## src/rtl/mem_access_unit_pkg.sv

```systemverilog
// mem_access_unit_pkg: load/store option encodings and FSM states shared by the MEM-stage access unit.
package mem_access_unit_pkg;
  typedef enum logic [2:0] {
    LD_W  = 3'b000,
    LD_BU = 3'b001,
    LD_B  = 3'b101,
    LD_HU = 3'b011,
    LD_H  = 3'b111
  } ld_opt_e;
  typedef enum logic [1:0] {
    SV_W = 2'b00,
    SV_B = 2'b01,
    SV_H = 2'b10
  } sv_opt_e;
  typedef enum logic [1:0] {
    IDLE,
    WAIT,
    DONE
  } state_e;
endpackage

```

## src/rtl/mem_access_unit_lane_extract.sv

```systemverilog
// mem_access_unit_lane_extract: selects the addressed byte/half of a read word and zero/sign-extends it.
module mem_access_unit_lane_extract (
  input  logic [31:0] rdata,
  input  logic [1:0]  off,
  input  logic [2:0]  load_option,
  output logic [31:0] result
);
  logic [7:0]  b;
  logic [15:0] h;
  assign b = rdata[{off, 3'b000} +: 8];
  assign h = off[1] ? rdata[31:16] : rdata[15:0];
  assign result = !load_option[0] ? rdata :
                  load_option[1]  ? {{16{load_option[2] & h[15]}}, h} :
                                    {{24{load_option[2] & b[7]}}, b};
endmodule

```

## src/rtl/mem_access_unit.sv

```systemverilog
// mem_access_unit: MEM-stage load/store engine driving a req/ack word bus with timeout abort.
// Optional MISALIGN_EXC_EN turns misaligned half/word accesses into address exceptions.
module mem_access_unit
  import mem_access_unit_pkg::*;
#(
  parameter int TIMEOUT_CYCLES = 255,
  parameter int ADDR_W = 32
) (
  input  logic              clk,
  input  logic              rst_n,
  input  logic              acc_valid,
  input  logic              mem_write,
  input  logic              mem_read,
  input  logic [2:0]        load_option,
  input  logic [1:0]        save_option,
  input  logic [ADDR_W-1:0] addr,
  input  logic [31:0]       wdata,
  output logic              stall,
  output logic [31:0]       ld_data,
  output logic              done,
  output logic              bus_err,
  output logic              bus_req,
  output logic              bus_we,
  output logic [3:0]        bus_be,
  output logic [ADDR_W-1:0] bus_addr,
  output logic [31:0]       bus_wdata,
  input  logic [31:0]       bus_rdata,
  input  logic              bus_ack
`ifdef MISALIGN_EXC_EN
  ,
  output logic              addr_exc,
  output logic [ADDR_W-1:0] bad_vaddr
`endif
);
  state_e      state;
  logic [15:0] cnt;
  logic        is_ld;
  logic        access;
  logic [1:0]  off;
  logic [3:0]  be_n;
  logic [31:0] wd_n;
  logic [31:0] ext;
  assign access = acc_valid & (mem_read | mem_write);
  assign stall  = access & (state != DONE);
  assign off    = addr[1:0];
  assign be_n = !mem_write           ? 4'b1111 :
                save_option == SV_B  ? 4'b0001 << off :
                save_option == SV_H  ? (addr[1] ? 4'b1100 : 4'b0011) : 4'b1111;
  assign wd_n = !mem_write           ? 32'h0 :
                save_option == SV_B  ? {4{wdata[7:0]}} :
                save_option == SV_H  ? {2{wdata[15:0]}} : wdata;
`ifdef MISALIGN_EXC_EN
  logic is_h, is_w, mis;
  assign is_h = mem_write ? save_option == SV_H : load_option[1:0] == 2'b11;
  assign is_w = mem_write ? (save_option != SV_B && save_option != SV_H) : !load_option[0];
  assign mis  = (is_h & addr[0]) | (is_w & (off != 2'b00));
`endif
  // Inputs are held stable through the ack cycle, so extraction uses them live.
  mem_access_unit_lane_extract u_lane_extract (
    .rdata(bus_rdata),
    .off(off),
    .load_option(load_option),
    .result(ext)
  );
  always_ff @(posedge clk or negedge rst_n) begin
    if (!rst_n) begin
      state     <= IDLE;
      cnt       <= '0;
      is_ld     <= 1'b0;
      ld_data   <= '0;
      done      <= 1'b0;
      bus_err   <= 1'b0;
      bus_req   <= 1'b0;
      bus_we    <= 1'b0;
      bus_be    <= '0;
      bus_addr  <= '0;
      bus_wdata <= '0;
`ifdef MISALIGN_EXC_EN
      addr_exc  <= 1'b0;
      bad_vaddr <= '0;
`endif
    end else begin
      done    <= 1'b0;
      bus_err <= 1'b0;
`ifdef MISALIGN_EXC_EN
      addr_exc <= 1'b0;
`endif
      case (state)
        IDLE: if (access) begin
`ifdef MISALIGN_EXC_EN
          if (mis) begin
            state     <= DONE;
            done      <= 1'b1;
            addr_exc  <= 1'b1;
            bad_vaddr <= addr;
          end else begin
`else
          begin
`endif
            state     <= WAIT;
            cnt       <= '0;
            is_ld     <= !mem_write;
            bus_req   <= 1'b1;
            bus_we    <= mem_write;
            bus_be    <= be_n;
            bus_addr  <= {addr[ADDR_W-1:2], 2'b00};
            bus_wdata <= wd_n;
          end
        end
        WAIT: if (bus_ack) begin
          state   <= DONE;
          done    <= 1'b1;
          bus_req <= 1'b0;
          if (is_ld) ld_data <= ext;
        end else if (cnt == 16'(TIMEOUT_CYCLES - 1)) begin
          state   <= DONE;
          done    <= 1'b1;
          bus_err <= 1'b1;
          bus_req <= 1'b0;
          ld_data <= '0;
        end else if (cnt != 16'hFFFF) begin
          cnt <= cnt + 16'd1;
        end
        default: state <= IDLE;
      endcase
    end
  end
endmodule

```

## config.mk

```make
export PLATFORM = asap7
export DESIGN_NAME = mem_access_unit
export DESIGN_NICKNAME = d
export VERILOG_FILES = /design/src/rtl/mem_access_unit_pkg.sv /design/src/rtl/mem_access_unit_lane_extract.sv /design/src/rtl/mem_access_unit.sv
export SDC_FILE = /design/constraint.sdc
export NUM_CORES = 1
export LEC_CHECK = 0
export BUFFER_PORTS_ARGS = -buffer_cell BUFx2_ASAP7_75t_R
export CAP_MARGIN = 20
export CORE_UTILIZATION = 50
export CORNER = BC
export CTS_CLUSTER_DIAMETER = 5
export DETAILED_ROUTE_END_ITERATION = 10
export PLACE_DENSITY = 0.85
export SLEW_MARGIN = 30
export SYNTH_ARGS = -nofsm -noshare
export SYNTH_HDL_FRONTEND = slang
export SYNTH_SLANG_ARGS = --single-unit
```

## constraint.sdc

```tcl
# times in ps, capacitances in fF
create_clock -name clk -period 302 [get_ports clk]
set_clock_uncertainty 10 [all_clocks]
set_input_delay 15.1 -clock clk [delete_from_list [all_inputs] [get_ports clk]]
set_output_delay 15.1 -clock clk [all_outputs]
set_load 2 [all_outputs]
```

Word-level counts from Yosys, hierarchy flattened
Cells that the tools add are included.
Word-level totals
  logic and storage cells: 71
  input bits: 107
  output and inout bits: 105
  register bits: 121
Operators by class
  add/sub/neg operators: 1
  reductions and logical operators: 9
  equal/unequal tests: 12
  shift-type cells: 2
  bitwise gates (word level): 5
  mux-type cells: 31
Operators by type and width (count)
  two-way mux 32 bit: 8
  two-way mux 16 bit: 5
  case mux 16 bit (2 select lines): 1
  variable part select 32 x 6 -> 8 bit: 1
  adder 16 x 1 -> 16 bit, second input constant: 1
  equality test 16 x 8 -> 1 bit, second input constant: 1
  two-way mux 4 bit: 4
  inequality test 16 bit, second input constant: 1
  inequality test 2 bit, second input constant: 5
  two-way mux 1 bit: 8
  two-way mux 2 bit: 3
  AND reduction 3 bit: 2
  AND reduction 5 bit: 1
  AND 1 bit: 4
  equality test 2 x 1 -> 1 bit, second input constant: 2
  case mux 2 bit (2 select lines): 1
  AND reduction 2 bit: 2
  nonzero test 2 bit: 2
  left shift 1 x 2 -> 4 bit, first input constant: 1
  inequality test 3 bit, second input constant: 1
  equality test 2 bit, second input constant: 1
  logical NOT 2 bit: 1
  inequality test 2 x 1 -> 1 bit, second input constant: 1
  case mux 1 bit (2 select lines): 1
  2 further kinds: 2

Logic depth before layout (Yosys ltp)
Gate-level depths: netlist of the first run.
  word-level depth: 6
  gate-level depth with buffers: 8
  depth with buffers taken out: 6

Modules after synthesis
From an unflattened synthesis of the first run, not the netlist that was laid out.
Second synthesis, totals
  cells, all modules: 726
  area total of the unflattened synthesis: 99.523 um^2
By module, submodules not included
  mem_access_unit: sequential area each 45.869 um^2, area each 88.267 um^2, cells each 616, times used 1
  mem_access_unit_lane_extract: sequential area each 0.000 um^2, area each 11.256 um^2, cells each 110, times used 1

Least setup slack after synthesis of the first run
OpenSTA, ideal clock, no wires.
  path type: register -> register
  start: register cnt[0]
  end: register cnt[14]
  stages on the path, launching flop included: 8
  slack: 53.6 ps
  setup time: 14.7 ps
  data arrival time: 223.7 ps
  cells stage by stage: DFFASRHQNx1 -> OR4x2 -> OR4x2 -> NOR3x1 -> OA31x2 -> BUFx6f -> AO21x1 -> OA21x2
Between the ends
  cells in the longest elaborated chain, start to end: 5
  elaborated cells between the ends (all ways): 10
  those cells by class: add/sub: 1; eq/ne: 4; mux: 4; reduce/logical: 1
Ends and longest elaborated chain
  from (decl): RTL line mem_access_unit.sv:36  | logic [15:0] cnt;
  from (signal assigned): RTL line mem_access_unit.sv:122  | cnt <= cnt + 16'd1;
  adder 16 x 1 -> 16 bit: RTL line mem_access_unit.sv:122
  two-way mux 16 bit: RTL line mem_access_unit.sv:121  | end else if (cnt != 16'hFFFF) begin
  two-way mux 16 bit: RTL line mem_access_unit.sv:115  | end else if (cnt == 16'(TIMEOUT_CYCLES - 1)) begin
  two-way mux 16 bit: RTL line mem_access_unit.sv:110  | WAIT: if (bus_ack) begin
  case mux 16 bit (2 select lines): RTL line mem_access_unit.sv:88  | case (state)
Several ways; a longest one is shown, not always the timed one. The select of a mux whose other input is x is not followed.
A chain may end at the register's enable or synchronous reset.

Final worst setup path of the first run
  start: register cnt[14]
  end: register ld_data[15]
Between the ends
  cells in the longest elaborated chain, start to end: 3
Ends and longest elaborated chain
  equality test 16 x 8 -> 1 bit: RTL line mem_access_unit.sv:115
  nonzero test 2 bit (no line)
  AND reduction 3 bit (no line)
  to (signal assigned): RTL line mem_access_unit.sv:114  | if (is_ld) ld_data <= ext;
  to (decl): RTL line mem_access_unit.sv:19  | output logic [31:0] ld_data,
No other way between the ends.

==> metrics, run 1 <==
vias per inst=around 6.7; clk buf depth=2; CP Buf/Inv Count=1; Yosys reg bits=121; Slew Limit Headroom=34.7%; fin area=145 um^2; worst skew pair latency=62 ps; synthesized area per cell=0.135 um^2; Nets=1448; Max VDD drop=between 6 and 7 mV; clk sink count=121; gr ovfl total=0; Filler Cell Count=774; Fin Setup TNS=0 ps; DP HPWL=1720 um; clk root buf=BUFx4; post-route minimum period=280 ps; gpl congestion=0.574; dominant cells by area after synthesis=DFFASRHQNx1 48%, AO21x1 7.9%, INVx1 7.1%; dpl cell area=~120 um^2; P per Cell Area=18100 nW/um^2; CTS tree=built; critical path required time=347 ps; post-synthesis cell area=95.6 um^2; area occupied by multi-input gates=39.4 um^2; worst hold path class=in2reg; Routed WL per cell=just over 2 um; Synth cell types=35; Chip Height=15.8 um; Final setup violation count=0; most frequent cells in the layout=524 x BUFx2, 156 x INVx1, 121 x DFFASRHQNx1, 121 x TIEHIx1, 86 x AO21x1; Top delay family on crit path=compound AO/OA/AOI/OAI gates; I/O Buffers=209; Initial Util=51.4%; register area share after synthesis=48.0%; most common flop cell mapped by yosys=DFFASRHQNx1; # H-tree levels=4; P&R area growth vs syn=51.9%; crit path capture type=flop; drt drc=0; Reg area=45.9 um^2; Post-Syn Instances=709; fraction of layout cells with a size suffix above 1=49.6%; Final Hold Violating Endpoints=0; CTS buffer count=17; Inserted Diodes=0; pre-CTS setup slack=roughly 42 ps; CP Class=reg2reg; Post-CTS Resized=0; critical-path cell list=AND4x1 -> AND5x1 -> AND3x1 -> OAI21x1 -> AO21x2 -> AO32x1 -> BUFx2; area of the die=~250 um^2; yosys warns=1; CP Data Arrival Time=324 ps; max-cap violation count=0; I/O pins=212; CP max FO=32; Die X=15.8 um; Starting DRT DRC Count=164; final period utilization=92.6%; status=finished, final reports clean; Leakage Power=0.0712 uW; final max-slew violation count=0; highest-delay cell along the critical path=DFFASRHQNx1; Async S/R FF share, synth=100%; largest net degree at the start of global routing=56; Clock transition at path regs=11 ps; Core Footprint=approximately 190 um^2; vias post-DR=9716; RSZ-0062 raised after global routing=false; Setup WS post-layout=22.3 ps; # Post-CTS Setup Buffers=0; crit-path max cell delay=55 ps; hold_buf cts=228; Tot Pwr=2630 uW; Yosys top cell by area=DFFASRHQNx1; Pre-Repair DR Iteration Count=4; first-pass GRT wire length=4290 um; most common cell after layout, fill and taps aside=BUFx2; Setup crit start kind=flop; top cell type's share of synthesized area=48.0%; vias in the first global route=roughly 8500; # rows=50; DRT antenna net count=0; Max Fclk=3.57 GHz; WL final=3020 um; worst-margin pin slew=about 210 ps; Total GRT Usage=13.4%
==> kinds of logic after synthesis <==
kind of cell	share of synthesized area, %
AOI/OAI and AO/OA	26.1
xor gates and xnor gates	0.336
buffers and inverters	10.7
DFF	48.0
other	0.0915
and+or+nand+nor	14.7
==> sequential cells by signal, indices dropped and copies added (netlist names) <==
signal / count
done: 1
bus_err: 1
ld_data: 32
bus_req: 1
bus_be: 4
cnt: 16
bus_we: 1
state: 2
is_ld: 1
bus_wdata: 32
bus_addr: 30
==> synthesized netlist by cell type (3+ instances only) <==
cell and count:
AND2x2 48, AND3x1 33, AND4x1 3, AO21x1 86, AO22x1 32, AO32x1 18
AOI21x1 11, AOI22x1 3, BUFx2 36, BUFx3 6, DFFASRHQNx1 121, INVx1 156
NAND2x1 26, NOR2x1 4, OA211x2 17, OA21x2 14, OAI21x1 37, OAI22x1 7
OR2x2 14, OR3x1 13, OR4x1 5
==> area by class of cell <==
cell class	instances	share of cell area [%]
Inverter	156	4.70
Clock inverter	11	0.834
Sequential cell	121	31.6
Multi-Input combinational cell	386	27.1
Clock buffer	21	2.92
Timing Repair Buffer	536	27.1
Tap cell	100	2.01
Tie cell	123	3.71
==> per-layer routing <==
| layer | share of wire (%) | vias up | wire, um | GRT usage, % |
|---|---|---|---|---|
| M1 | - | 3478 | - | - |
| M6 | 0 | 0 | 0 | 0 |
| M4 | 14 | 190 | 426 | 3.53 |
| M2 | 27 | 5009 | 830 | 28.2 |
| M3 | 52 | 1039 | 1570 | 28.6 |
| M5 | 6.3 | 0 | 190 | 5.29 |
| M7 | 0 | - | 0 | 0 |
==> power by group <==
| part | internal [uW] | switching, uW | total [uW] | leakage, uW |
|---|---|---|---|---|
| clock network | 416 | 282 | 699 | 0.00481 |
| logic | 517 | 531 | 1050 | 0.0530 |
| registers | 785 | 94.2 | 879 | 0.0133 |
==> worst reg2reg max path, stage by stage (launching register included) <==
cell	delay [ps]
DFFASRHQNx1	55
AND4x1	26
AND5x1	30
AND3x1	35
OAI21x1	17
AO21x2	43
AO32x1	43
BUFx2	14
==> through the flow <==
step	instances	util, %	hold WS, ps
after detailed placement	1106	62.8	26.1
after global routing	1454	78.1	2.48
after floorplan	830	-	-11.8
after global placement	1106	62.8	25.5
final	1454	78.1	2.65
after CTS	1366	74.6	-24.8
==> worst paths after layout <==
path	slack, ps	cells after the start	to	start
max	22	7	ld_data[15]$_DFFE_PN0P_	cnt[14]$_DFFE_PN0P_
min	3	6	state[1]$_DFFE_PN0P_	bus_ack
max reg2reg	22	7	ld_data[15]$_DFFE_PN0P_	cnt[14]$_DFFE_PN0P_
min reg2reg	29	1	bus_wdata[27]$_DFFE_PN0P_	bus_wdata[27]$_DFFE_PN0P_
max in group asynchronous	208	5	cnt[10]$_DFFE_PN0P_	rst_n
min in group asynchronous	9	6	ld_data[0]$_DFFE_PN0P_	rst_n
(Power assumes the default switching activity.)
==> run 2, diff against run 1 <==
--- a/config.mk
+++ b/config.mk
@@ -12,6 +12,7 @@
 export CTS_CLUSTER_DIAMETER = 5
 export DETAILED_ROUTE_END_ITERATION = 10
 export PLACE_DENSITY = 0.85
+export RECOVER_POWER = 25
 export SLEW_MARGIN = 30
 export SYNTH_ARGS = -nofsm -noshare
 export SYNTH_HDL_FRONTEND = slang
==> metrics, run 2 (synthesis results as in run 1) <==
status=finished, final reports clean (unchanged); drt drc=0 (unchanged); I/O pins=212 (unchanged); worst hold path class=in2reg (unchanged); largest net degree at the start of global routing=56 (unchanged); Fin Setup TNS=0 ps (unchanged); I/O Buffers=209 (unchanged); Pre-Repair DR Iteration Count=4 (unchanged); top flop regs=bus_wdata (32), ld_data (32), bus_addr (30) (unchanged); worst skew pair latency=62 ps (about the same); Clock transition at path regs=11 ps (about the same); Worst Setup EP=ld_data[15]$_DFFE_PN0P_ (unchanged); clk buf depth=2 (unchanged); WL final=3020 um (about the same); Leakage Power=0.0710 uW (was 0.0712 uW); Core Footprint=186 um^2 (unchanged); Total GRT Usage=13.4% (unchanged); Final Hold Violating Endpoints=0 (unchanged); Nets=1448 (unchanged); Inserted Diodes=0 (unchanged); gpl congestion=0.574 (unchanged); # H-tree levels=4 (unchanged); worst reg-to-reg path cell count=7 (unchanged); Routed WL per cell=2.08 um (about the same); DRT antenna net count=0 (unchanged); Initial Util=51.4% (unchanged); vias post-DR=9727 (was 9716); P&R area growth vs syn=51.8% (was 51.9%); Die X=15.8 um (unchanged); fin cells=1454 (unchanged); Setup crit start kind=flop (unchanged); final max-slew violation count=0 (unchanged); critical path required time=347 ps (about the same); P per Cell Area=18100 nW/um^2 (about the same); final period utilization=92.2% (was 92.6%); fraction of layout cells with a size suffix above 1=49.6% (unchanged); crit path capture type=flop (unchanged); Max VDD drop=6.18 mV (was 6.19 mV); vias in the first global route=8538 (unchanged); Chip Height=15.8 um (unchanged); reg2reg start=cnt[14]$_DFFE_PN0P_ (unchanged); Slew Limit Headroom=35.3% (was 34.7%); CP Data Arrival Time=323 ps (was 324 ps); first-pass GRT wire length=4290 um (unchanged); Final setup violation count=0 (unchanged); DP HPWL=1720 um (unchanged); reg2reg end=ld_data[15]$_DFFE_PN0P_ (unchanged); CTS buffer count=17 (unchanged); crit path from=cnt[14]$_DFFE_PN0P_ (unchanged); vias per inst=6.69 (was 6.68); Starting DRT DRC Count=153 (was 164); post-route minimum period=278 ps (was 280 ps); Max Fclk=3.59 GHz (was 3.57 GHz); most frequent cells in the layout=528 x BUFx2, 156 x INVx1, 121 x DFFASRHQNx1, 121 x TIEHIx1, 86 x AO21x1 (was 524 x BUFx2, 156 x INVx1, 121 x DFFASRHQNx1, 121 x TIEHIx1, 86 x AO21x1); clk sink count=121 (unchanged); area of the die=250 um^2 (unchanged); max-cap violation count=0 (unchanged); gr ovfl total=0 (unchanged); dpl cells=1106 (unchanged); RSZ-0062 raised after global routing=false (unchanged); setup slack, reg-to-reg=24 ps (was 22 ps); CTS tree=built (unchanged); clk root buf=BUFx4 (unchanged); CP max FO=32 (unchanged); # rows=50 (unchanged); worst-margin pin slew=207 ps (was 209 ps); most common cell after layout, fill and taps aside=BUFx2 (unchanged); CP Class=reg2reg (unchanged)
==> run 2: changes by cell type in the layout (fill, tap and decap cells not counted) <==
cell / change
BUFx3: -3
BUFx6f: -1
BUFx2: +4
==> run 2: critical path, cell delays in order (launching register included) <==
cell	delay, ps
DFFASRHQNx1	55
AND4x1	26
AND5x1	30
AND3x1	35
OAI21x1	16
AO21x2	42
AO32x1	36
BUFx2	14
==> run 2: how the worst min path moves through the flow <==
| stage | from | to | slack, ps | cells past startpoint |
|---|---|---|---|---|
| 3_5_place_dp | wdata[4] | bus_wdata[20]$_DFFE_PN0P_ | 26 | 3 |
| 4_1_cts | bus_rdata[11] | ld_data[11]$_DFFE_PN0P_ | -25 | 3 |
| 3_3_place_gp | wdata[2] | bus_wdata[18]$_DFFE_PN0P_ | 26 | 3 |
| 6_report | bus_ack | state[1]$_DFFE_PN0P_ | 2 | 6 |
| 5_1_grt | addr[24] | bus_addr[24]$_DFFE_PN0P_ | 2 | 6 |
| 2_1_floorplan | rst_n | bus_addr[10]$_DFFE_PN0P_ | -12 | 0 |
==> run 2: final cells by class <==
| cell class | instances | area, um^2 |
|---|---|---|
| tie | 123 | 5.38 |
| inverter | 156 | 6.82 |
| clock buffer | 21 | 4.24 |
| sequential | 121 | 45.9 |
| timing repair buffer | 536 | 39.2 |
| tap | 100 | 2.92 |
| clock inverter | 11 | 1.21 |
| multi-input combinational | 386 | 39.4 |
| fill | 779 | 40.8 |
==> run 2: report_power, final <==
part	switching [uW]	internal (uW)	leakage, uW
Sequential	94.2	785	0.0133
Clock	283	416	0.00481
Combinational	532	516	0.0529
Total	909	1720	0.0710
==> run 2: layer usage <==
layer	vias to the layer above	wire length (um)	global-route usage [%]
M7	-	0	0
M6	0	0	0
M5	0	183	5.29
M4	198	426	3.53
M3	1037	1580	28.6
M2	5014	837	28.2
M1	3478	-	-
==> run 2: per-stage QoR <==
stage	power, uW	hold WS, ps	util, %	instance area (um^2)	worst slack (ps)
CTS	2550	-24.8	74.6	139	27.8
floorplan	1450	-11.8	-	101	53.6
finish	2630	2.38	78.0	145	23.6
global route	2690	2.48	78.0	145	16.1
detailed placement	1760	26.1	62.8	117	42.5
global placement	1750	25.5	62.8	117	45.6
==> run 2: what timing repair did <==
action	CTS	global route
hold buffers	228	88
hold endpoints to repair	158	35
setup buffers	0	0
gates resized for setup	0	0
